### src/rtl/vram_fetch_pkg.sv
// Shared types and widths for the VRAM read initiator.
package vram_fetch_pkg;

  localparam int unsigned VRAM_WORD_AW = 15;
  localparam int unsigned VRAM_WORD_W  = 32;
  localparam int unsigned FETCH_CNT_W  = 9;

  typedef enum logic [1:0] {
    StIdle,
    StFetch,
    StFlush
  } fetch_state_e;

endpackage

### src/rtl/vram_fetch_fifo.sv
// Show-ahead FIFO buffering acknowledged VRAM words; flush wins over push and pop.
module vram_fetch_fifo
  import vram_fetch_pkg::*;
#(
  parameter int unsigned DEPTH = 8,
  parameter int unsigned WIDTH = VRAM_WORD_W,
  localparam int unsigned PtrW = $clog2(DEPTH),
  localparam int unsigned CntW = PtrW + 1
) (
  input  logic             clk_i,
  input  logic             rst_i,
  input  logic             push_i,
  input  logic [WIDTH-1:0] wdata_i,
  input  logic             pop_i,
  input  logic             flush_i,
  output logic [CntW-1:0]  occupancy_o,
  output logic [WIDTH-1:0] head_o
);

  logic [WIDTH-1:0] mem_q [DEPTH];
  logic [PtrW-1:0]  wr_ptr_q, rd_ptr_q;
  logic [CntW-1:0]  count_q;
  logic             do_push, do_pop;

  // Empty pops are dropped, so a push+pop on an empty FIFO only pushes.
  assign do_push = push_i && !flush_i && (count_q != CntW'(DEPTH));
  assign do_pop  = pop_i && !flush_i && (count_q != '0);

  always_ff @(posedge clk_i or posedge rst_i) begin
    if (rst_i) begin
      wr_ptr_q <= '0;
      rd_ptr_q <= '0;
      count_q  <= '0;
    end else if (flush_i) begin
      wr_ptr_q <= '0;
      rd_ptr_q <= '0;
      count_q  <= '0;
    end else begin
      if (do_push) wr_ptr_q <= wr_ptr_q + PtrW'(1);
      if (do_pop)  rd_ptr_q <= rd_ptr_q + PtrW'(1);
      count_q <= count_q + CntW'(do_push) - CntW'(do_pop);
    end
  end

  always_ff @(posedge clk_i) begin
    if (do_push) mem_q[wr_ptr_q] <= wdata_i;
  end

  assign occupancy_o = count_q;
  assign head_o      = mem_q[rd_ptr_q];

endmodule

### src/rtl/vram_fetch.sv
// VRAM read initiator: streams a word range through the arbiter into a show-ahead FIFO.
module vram_fetch
  import vram_fetch_pkg::*;
#(
  parameter int unsigned FIFO_DEPTH = 8
) (
  input  logic                    clk_i,
  input  logic                    rst_i,
  input  logic                    start_i,
  input  logic [VRAM_WORD_AW-1:0] start_addr_i,
  input  logic [FETCH_CNT_W-1:0]  word_count_i,
  input  logic                    abort_i,
  output logic                    busy_o,
  output logic                    done_o,
  output logic [VRAM_WORD_AW-1:0] bus_addr_o,
  output logic                    bus_strobe_o,
  input  logic                    bus_ack_i,
  input  logic [VRAM_WORD_W-1:0]  bus_rddata_i,
  output logic [VRAM_WORD_W-1:0]  rd_data_o,
  output logic                    rd_valid_o,
  input  logic                    rd_pop_i
);

  localparam int unsigned CntW = $clog2(FIFO_DEPTH) + 1;

  fetch_state_e            state_q, state_d;
  logic [VRAM_WORD_AW-1:0] addr_q, addr_d, addr_next;
  logic [FETCH_CNT_W-1:0]  remaining_q, remaining_d;
  logic                    done_q, done_d;
  logic [CntW-1:0]         occupancy;
  logic                    in_fetch, ack_fetch;

  assign in_fetch  = (state_q == StFetch);
  assign ack_fetch = in_fetch && bus_ack_i;
  assign addr_next = addr_q + VRAM_WORD_AW'(1);

  // The in-flight ack already claims a word and a FIFO slot; rd_pop is left out on purpose.
  assign bus_strobe_o = in_fetch && (remaining_q != FETCH_CNT_W'(ack_fetch)) &&
                        ((occupancy + CntW'(ack_fetch)) < CntW'(FIFO_DEPTH));
  assign bus_addr_o   = in_fetch ? (bus_ack_i ? addr_next : addr_q) : '0;

  always_comb begin
    state_d     = state_q;
    addr_d      = addr_q;
    remaining_d = remaining_q;
    done_d      = 1'b0;
    case (state_q)
      StIdle: begin
        if (start_i && !abort_i && (word_count_i != '0)) begin
          state_d     = StFetch;
          addr_d      = start_addr_i;
          remaining_d = word_count_i;
        end
      end
      StFetch: begin
        if (abort_i) begin
          state_d = StFlush;
        end else if (bus_ack_i) begin
          addr_d      = addr_next;
          remaining_d = remaining_q - FETCH_CNT_W'(1);
          if (remaining_q == FETCH_CNT_W'(1)) begin
            state_d = StIdle;
            done_d  = 1'b1;
          end
        end
      end
      StFlush: state_d = StIdle;
      default: state_d = StIdle;
    endcase
  end

  always_ff @(posedge clk_i or posedge rst_i) begin
    if (rst_i) begin
      state_q     <= StIdle;
      addr_q      <= '0;
      remaining_q <= '0;
      done_q      <= 1'b0;
    end else begin
      state_q     <= state_d;
      addr_q      <= addr_d;
      remaining_q <= remaining_d;
      done_q      <= done_d;
    end
  end

  vram_fetch_fifo #(
    .DEPTH(FIFO_DEPTH),
    .WIDTH(VRAM_WORD_W)
  ) u_fifo (
    .clk_i      (clk_i),
    .rst_i      (rst_i),
    .push_i     (ack_fetch && !abort_i),
    .wdata_i    (bus_rddata_i),
    .pop_i      (rd_pop_i),
    .flush_i    (abort_i),
    .occupancy_o(occupancy),
    .head_o     (rd_data_o)
  );

  assign busy_o     = (state_q != StIdle);
  assign done_o     = done_q;
  assign rd_valid_o = (occupancy != '0);

endmodule

### config.mk
export PLATFORM = asap7
export DESIGN_NAME = vram_fetch
export DESIGN_NICKNAME = d
export VERILOG_FILES = /design/src/rtl/vram_fetch_pkg.sv /design/src/rtl/vram_fetch_fifo.sv /design/src/rtl/vram_fetch.sv
export SDC_FILE = /design/constraint.sdc
export NUM_CORES = 1
export LEC_CHECK = 0
export ABC_AREA = 1
export BUFFER_PORTS_ARGS = -buffer_cell BUFx2_ASAP7_75t_R
export CORE_AREA = 3 3 20.8 21
export CORNER = BC
export DETAILED_ROUTE_END_ITERATION = 10
export DIE_AREA = 0 0 23.8 24
export PLACE_DENSITY = 0.86
export SYNTH_ARGS = -nofsm -noshare
export SYNTH_HDL_FRONTEND = slang
export SYNTH_SLANG_ARGS = --single-unit
### constraint.sdc
# times in ps, capacitances in fF
create_clock -name clk_i -period 370 [get_ports clk_i]
set_clock_uncertainty 20 [all_clocks]
set_input_delay 18.5 -clock clk_i [delete_from_list [all_inputs] [get_ports clk_i]]
set_output_delay 18.5 -clock clk_i [all_outputs]
set_load 3 [all_outputs]
### asap7_excerpts/config.mk
# Some lines of asap7/config.mk
# A value set with ?= is a default, which the design's own settings replace.
export DONT_USE_CELLS          = *x1p*_ASAP7* *xp*_ASAP7*
export DONT_USE_CELLS          += SDF* ICG*
export IO_PLACER_H             ?= M4
export IO_PLACER_V             ?= M5
export PLACE_DENSITY ?= 0.60
export MIN_ROUTING_LAYER       ?= M2
export MIN_CLK_ROUTING_LAYER   ?= M4
export MAX_ROUTING_LAYER       ?= M7
### asap7_excerpts/tech.lef
# Some lines of asap7/lef/asap7_tech_1x_201209.lef
LAYER M2
  TYPE ROUTING ;
  DIRECTION HORIZONTAL ;
  WIDTH 0.018 ;
  PITCH 0.045 0.036 ;
END M2
LAYER M3
  TYPE ROUTING ;
  DIRECTION VERTICAL ;
  PITCH 0.036 ;
  WIDTH 0.018 ;
END M3
LAYER M4
  TYPE ROUTING ;
  DIRECTION HORIZONTAL ;
  PITCH 0.048 ;
  WIDTH 0.024 ;
END M4
LAYER M5
  TYPE ROUTING ;
  DIRECTION VERTICAL ;
  PITCH 0.048 ;
  WIDTH 0.024 ;
END M5
LAYER M6
  TYPE ROUTING ;
  DIRECTION HORIZONTAL ;
  PITCH 0.064 ;
  WIDTH 0.032 ;
END M6
LAYER M7
  TYPE ROUTING ;
  DIRECTION VERTICAL ;
  PITCH 0.064 ;
  WIDTH 0.032 ;
  TYPE ROUTING ;
  DIRECTION VERTICAL ;
END M7
# Some lines of asap7/lef/asap7sc7p5t_28_R_1x_220121a.lef
SITE asap7sc7p5t
  CLASS CORE ;
  SIZE 0.054 BY 0.270 ;
END asap7sc7p5t
### asap7_excerpts/setRC.tcl
# Some lines of asap7/setRC.tcl
# Resistance in kohm and capacitance in fF, per um of wire. Final timing uses extracted values instead.
set_layer_rc -layer M2 -resistance 4.62311E-02 -capacitance 1.84542E-01
set_layer_rc -layer M3 -resistance 3.63251E-02 -capacitance 1.53955E-01
set_layer_rc -layer M4 -resistance 2.03083E-02 -capacitance 1.89434E-01
set_layer_rc -layer M5 -resistance 1.93005E-02 -capacitance 1.71593E-01
set_layer_rc -layer M6 -resistance 1.18619E-02 -capacitance 1.76146E-01
set_layer_rc -layer M7 -resistance 1.25311E-02 -capacitance 1.47030E-01
set_wire_rc -signal -resistance 3.23151E-02 -capacitance 1.73323E-01
set_wire_rc -clock -resistance 5.13971E-02 -capacitance 1.44549E-01
### asap7_excerpts/cells.lib
/* Excerpt of the cell library that the flow read, with its values unchanged. Cells: for some kinds
   of gate, the type with the most total area after synthesis. Some cells of the worst setup path
   after layout are included. Some of that path's arcs have their delay table, in full. The other
   tables are samples, cut to their first index points. Units and nominal conditions, the same in
   each file, are given once. Other cells, attributes and tables are omitted. */
/* asap7/lib/NLDM/asap7sc7p5t_AO_RVT_FF_nldm_211120.lib.gz */
library (asap7sc7p5t_AO_RVT_FF_nldm_211120) {
  delay_model : table_lookup;
  capacitive_load_unit (1,ff);
  leakage_power_unit : "1pW";
  time_unit : "1ps";
  voltage_unit : "1V";
  input_threshold_pct_fall : 50;
  input_threshold_pct_rise : 50;
  nom_temperature : 0;
  nom_voltage : 0.77;
  output_threshold_pct_fall : 50;
  output_threshold_pct_rise : 50;
  slew_lower_threshold_pct_fall : 10;
  slew_lower_threshold_pct_rise : 10;
  slew_upper_threshold_pct_fall : 90;
  slew_upper_threshold_pct_rise : 90;
  operating_conditions (PVT_0P77V_0C) {
    process : 1;
    temperature : 0;
    voltage : 0.77;
  }
  lu_table_template (delay_template_7x7_x1) {
    variable_1 : input_net_transition;
    variable_2 : total_output_net_capacitance;
  }
  power_lut_template (power_template_7x7_x1) {
    variable_1 : input_transition_time;
    variable_2 : total_output_net_capacitance;
  }
  cell (AO21x1_ASAP7_75t_R) {
    area : 0.08748;
    leakage_power () {
      value : 82.0151;
    }
    pin (Y) {
      direction : output;
      function : "(A1 * A2) + (B)";
      timing () {
        related_pin : "A1";
        timing_sense : positive_unate;
        timing_type : combinational;
        cell_fall (delay_template_7x7_x1) {
          index_1 ("5, 10, 20, 40, 80, 160, 320");
          index_2 ("0.72, 1.44, 2.88, 5.76, 11.52, 23.04, 46.08");
          values ( \
            "14.2571, 16.4411, 20.2241, 27.1479, 40.5492, 67.1766, 120.356", \
            "15.7496, 17.9323, 21.7202, 28.649, 42.0583, 68.6894, 121.87", \
            "18.6259, 20.8265, 24.6215, 31.5558, 44.9752, 71.6158, 124.8", \
            "22.8343, 25.0844, 28.9883, 36.0342, 49.4996, 76.1285, 129.303", \
            "28.8652, 31.261, 35.103, 42.2648, 55.7363, 82.5066, 135.692", \
            "37.7409, 40.306, 44.4185, 51.5643, 65.0574, 91.8543, 145.171", \
            "51.3679, 54.197, 58.655, 65.942, 79.5256, 106.239, 159.547" \
          );
        }
      }
      internal_power () {
        related_pin : "B";
        when : "(!A1 * !A2)";
        rise_power (power_template_7x7_x1) {
          index_1 ("5, 10");
          index_2 ("0.72, 1.44");
          values ( \
            "0.124563, 0.130423", \
            "0.118582, 0.123404" \
          );
        }
      }
    }
    pin (A1) {
      direction : input;
      capacitance : 0.620008;
    }
    pin (A2) {
      direction : input;
      capacitance : 0.634173;
    }
    pin (B) {
      direction : input;
      capacitance : 0.634463;
    }
  }
}
/* asap7/lib/NLDM/asap7sc7p5t_INVBUF_RVT_FF_nldm_220122.lib.gz */
library (asap7sc7p5t_INVBUF_RVT_FF_nldm_211120) {
  lu_table_template (delay_template_7x7_x1) {
    variable_1 : input_net_transition;
    variable_2 : total_output_net_capacitance;
  }
  cell (BUFx2_ASAP7_75t_R) {
    area : 0.0729;
    pin (Y) {
      direction : output;
      function : "A";
      timing () {
        related_pin : "A";
        timing_sense : positive_unate;
        timing_type : combinational;
        cell_rise (delay_template_7x7_x1) {
          index_1 ("5, 10, 20, 40, 80, 160, 320");
          index_2 ("1.44, 2.88, 5.76, 11.52, 23.04, 46.08, 92.16");
          values ( \
            "12.833, 15.1458, 19.2469, 27.0069, 42.2618, 72.6543, 133.354", \
            "14.375, 16.6819, 20.7855, 28.5441, 43.7948, 74.1835, 134.892", \
            "17.1077, 19.4002, 23.4934, 31.2509, 46.5124, 76.8973, 137.61", \
            "20.8177, 23.184, 27.2907, 35.1222, 50.3904, 80.7705, 141.482", \
            "25.6039, 28.1015, 32.3042, 40.0777, 55.4388, 85.8452, 146.558", \
            "31.6728, 34.398, 38.8072, 46.5747, 61.8341, 92.0182, 152.527", \
            "38.4882, 41.6179, 46.4592, 54.3858, 69.8277, 100.137, 160.306" \
          );
        }
      }
    }
    pin (A) {
      direction : input;
      capacitance : 0.577042;
    }
  }
}
/* asap7/lib/NLDM/asap7sc7p5t_SIMPLE_RVT_FF_nldm_211120.lib.gz */
library (asap7sc7p5t_SIMPLE_RVT_FF_nldm_250407) {
  cell (NAND2x1_ASAP7_75t_R) {
    area : 0.08748;
    cell_leakage_power : 73.0228;
    leakage_power () {
      value : 73.0228;
    }
    pin (Y) {
      direction : output;
      function : "(!A) + (!B)";
    }
    pin (A) {
      direction : input;
      capacitance : 1.07898;
    }
    pin (B) {
      direction : input;
      capacitance : 1.08055;
    }
  }
}
/* asap7/lib/NLDM/asap7sc7p5t_SEQ_RVT_FF_nldm_220123.lib */
library (asap7sc7p5t_SEQ_RVT_FF_nldm_220123) {
  power_lut_template (passive_power_template_7x1) {
    variable_1 : input_transition_time;
  }
  cell (DFFHQNx1_ASAP7_75t_R) {
    area : 0.2916;
    leakage_power () {
      value : 150.698;
    }
    pin (QN) {
      direction : output;
      function : "IQN";
    }
    pin (CLK) {
      direction : input;
      capacitance : 0.52201;
      internal_power () {
        when : "(!D * !QN)";
        fall_power (passive_power_template_7x1) {
          index_1 ("5, 10");
          values ( \
            "0.729938, 0.724046" \
          );
        }
      }
    }
    pin (D) {
      direction : input;
      capacitance : 0.62135;
    }
    ff (IQN,IQNN) {
      clocked_on : "CLK";
      next_state : "!D";
    }
  }
}
Cells and area after synthesis, for the excerpt's cell types.
Instances and area: DFFHQNx1 (count 256, area of all instances 74.650 um2); AO21x1 (count 381, area of all instances 33.330 um2); NAND2x1 (count 284, area of all instances 24.844 um2); BUFx2 (count 81, area of all instances 5.905 um2); other types (29) (count 541, area of all instances 63.904 um2); all cells (count 1543, area of all instances 202.633 um2).

Worst setup path after layout, arc by arc. Loads are pin plus wire capacitance. Wire resistance can move a delay away from a plain table lookup.

Kind: register to output. Launch clock arrival: 68.3 ps.

Arc by arc: DFFASRHQNx1 (arc CLK to QN, transitions rise to fall, input wire delay 0.0 ps, input transition 11.6 ps, fanout 2, load capacitance 3.63 fF, cell delay 51.1 ps); BUFx6f (arc A to Y, transitions fall to fall, input wire delay 0.4 ps, input transition 31.6 ps, fanout 128, load capacitance 104.20 fF, cell delay 33.4 ps); AO21x1 (arc A1 to Y, transitions fall to fall, input wire delay 82.5 ps, input transition 266.5 ps, fanout 1, load capacitance 0.89 fF, cell delay 47.4 ps); AO21x1 (arc B to Y, transitions fall to fall, input wire delay 0.1 ps, input transition 12.5 ps, fanout 1, load capacitance 0.75 fF, cell delay 16.7 ps); AO21x1 (arc A2 to Y, transitions fall to fall, input wire delay 0.1 ps, input transition 8.4 ps, fanout 1, load capacitance 1.06 fF, cell delay 15.5 ps); NAND2x1 (arc A to Y, transitions fall to rise, input wire delay 0.0 ps, input transition 10.0 ps, fanout 1, load capacitance 0.89 fF, cell delay 9.8 ps); BUFx2 (arc A to Y, transitions rise to rise, input wire delay 0.1 ps, input transition 10.9 ps, fanout 1, load capacitance 3.70 fF, cell delay 17.6 ps).

Data arrival time: 344.0 ps. Data required time: 331.5 ps. Setup slack: -12.5 ps.

==> results.cfg <==
[final_layout]
layout.nets = 2014
utilization_pct = 77.6
fillers = 1402
post-route-cell-area_sq_um = 242
drive_gt1_share_pct = 40.1
diodes = 0
area_delta_synth_final_pct = 19.3

[synth]
dominantRegCellSynth = DFFHQNx1
syn_inst = 1543
ys_seq_area_share_pct = 43.8
syn_area_per_cell_sq_um = 0.131
syn_area_sq_um = 203
ys_warn_count = 1
async_flop_share_pct = 12.6
ys_types = 33
synth_seq_cells = 293

[critical_path]
reg2reg_setup_slack_ps = 62
rr_worst_depth = 8
reg2reg_to = u_fifo.mem_q[1][20]
end_kind = output pin
crit_end = rd_data_o[18]
critPathArrivalTime_ps = 344
critPathMaxFanout = 128
start_kind = flop
crit_type = flop to output pin
timing.critical_path.from = u_fifo.rd_ptr_q[1]
r2r_start = u_fifo.occupancy_o[2]
worstPathRequired_ps = 332

[cts]
clock-sinks = 293
clk_path_buf_depth = 3
cts_tree = built
clk_latency_ps = 69
root_buffer = BUFx4
clk_pin_slew_ps = 12
cts_buffers = 34
cts-htree-levels = 2

[route]
first_pass_iters = 4
route.detailed.drc = 0
ant_nets = 0
vias = 15448
wl_per_cell_um = 2.15
vias_per_cell = 7.35
drt_wl_total_um = 4530
drt_first_iter_violations = 284

[placement]
portBuffers = 112
dp_hpwl_um = 2610
gp_routability_congestion = 0.549
placed_cell_area_sq_um = 211

[sta]
fin_ws_ps = -12.5
finalCritPeriodShare_pct = 103
worstMarginPinSlew_ps = 277
relSlewSlack_pct = 13.4
rsz0062_at_grt = no
fmax_mhz = 2610
finalSetupViolCount = 17
period_minus_slack_ps = 383
final_max_slew_viol_count = 0
finalHoldViolations = 0

[floorplanning]
initial_utilization_pct = 65.0
die_area_sq_um = 571
core-area_sq_um = 312
fp.dieW_um = 23.8
die_y_um = 24
rows = 65
io_pins = 113

[power_and_ir_drop]
ir_drop_v = 0.00481
power_density_nw_per_um2 = 18100
p_leak_uw = 0.156

[global_route]
overflow = 0
grt_pass1_vias = 14013
grt_max_degree = 129
track_usage_pct = 9.18
grt_pass1_wl_um = 7120

[status]
status = finished with violations
violations = setup timing

[worst_hold_path]
hp-class = primary input to async pin

[flow_run]
cap_violations = 0
==> timing repair <==
item	4_1_cts	5_1_grt
resized for setup	0	0
setup buffers	0	0
setup endpoints to repair	0	0
hold buffers	304	1
hold endpoints to repair	330	1
==> report_power, final <==
group          internal [uW]  total (uW)  switching, uW
combinational            957        1760            807
clock                    575         995            420
sequential              1460        1610            154
==> cells in the final DEF (no fill, tap or decap), drive strengths merged, types with 2 or more instances in the layout <==
| cell | n |
|---|---|
| AND2 | 27 |
| XOR2 | 4 |
| OR2 | 3 |
| DFFASRHQN | 37 |
| DFFHQN | 256 |
| NOR2 | 72 |
| NAND2 | 292 |
| INV | 43 |
| AOI211 | 2 |
| TIEHI | 37 |
| NAND3 | 10 |
| OAI21 | 18 |
| AOI22 | 2 |
| AO21 | 381 |
| BUF | 503 |
| OA21 | 233 |
| XNOR2 | 4 |
| AOI21 | 21 |
| AND3 | 16 |
| NOR3 | 5 |
==> metal layers <==
layer / GRT usage, % / vias up / wire length [um] / share of wire, %
M7: 0 / - / 0 / 0
M6: 0 / 0 / 0 / 0
M5: 1.58 / 0 / 107 / 2.4
M4: 2.13 / 115 / 507 / 11
M3: 19.1 / 998 / 2270 / 50
M2: 21.4 / 8362 / 1640 / 36
M1: - / 5973 / - / -
==> synthesized netlist by cell type (2+ instances only) <==
cell         number  share of area [%]
AOI22x1           2               0.14
DFFASRHQNx1      37                6.9
NOR3x1            5               0.40
INVx2             4               0.12
XOR2x2            4               0.32
AOI211x1          2               0.17
BUFx3            25                1.1
NAND2x2           8               0.58
BUFx2            81                2.9
AND3x1           16               0.69
DFFHQNx1        256                 37
XNOR2x2           4               0.32
AND2x2           26                1.1
OR2x2             3               0.13
NAND2x1         284                 12
AOI21x1          21                1.2
AO21x1          381                 16
NOR2x1           72                3.1
NAND3x1           9               0.71
BUFx6f            3               0.22
INVx1            39               0.84
OAI21x1          18                1.0
OA21x2          233                 12
==> sequential cells by signal (all words and copies together) (netlist names) <==
register	cells
u_fifo.mem_q	256
remaining_q	9
u_fifo.wr_ptr_q	3
u_fifo.occupancy_o	4
addr_q	15
state_q	2
done_o	1
u_fifo.rd_ptr_q	3
==> cells by family (layout without fill, tap and decap cells) <==
| logic type | after synthesis | in the layout | synth area share [%] |
|---|---|---|---|
| AOI/OAI and AO/OA | 658 | 658 | 30.8 |
| xor gates and xnor gates | 8 | 8 | 0.633 |
| adders and majority gates | 1 | 1 | 0.101 |
| buffers and inverters | 153 | 546 | 5.22 |
| DFF | 293 | 293 | 43.8 |
| other | 1 | 37 | 0.0216 |
| and+or+nand+nor | 429 | 429 | 19.4 |
==> how the worst min path moves through the flow <==
stage	to	start
after floorplan	addr_q[7]	start_addr_i[7]
after global placement	addr_q[7]	start_addr_i[7]
after detailed placement	addr_q[7]	start_addr_i[7]
after CTS	u_fifo.mem_q[0][22]	bus_rddata_i[22]
after global routing	remaining_q[5]	word_count_i[5]
final	addr_q[4]	rst_i
==> area by class of cell <==
cell class | count | area, sq um | share of cell area, %
multi-input combinational | 1096 | 103 | 42.7
sequential | 293 | 88.7 | 36.7
tap | 130 | 3.79 | 1.57
tie | 37 | 1.62 | 0.669
inverter | 43 | 1.98 | 0.820
timing repair buffer | 446 | 33.9 | 14.0
clock buffer | 57 | 8.56 | 3.54
==> worst max-delay path: stages, from the launching register on <==
cell and delay, ps:
DFFASRHQNx1 51, BUFx6f 33, AO21x1 47, AO21x1 17
AO21x1 15, NAND2x1 10, BUFx2 18
==> through the flow <==
step | setup WS (ps) | TNS, ps | instances | hold WS (ps) | power [uW]
after CTS | 36.3 | 0 | 2100 | 0.225 | 4360
after global placement | 76.0 | 0 | 1739 | 15.1 | 3270
after floorplan | 113 | 0 | 1579 | 2.04 | 2990
after global routing | 13.4 | 0 | 2102 | 0.912 | 4490
final | -12.5 | -124 | 2102 | 1.83 | 4370
after detailed placement | 73.3 | 0 | 1739 | 15.5 | 3290
Note: power is estimated with default switching activity, not from simulation.
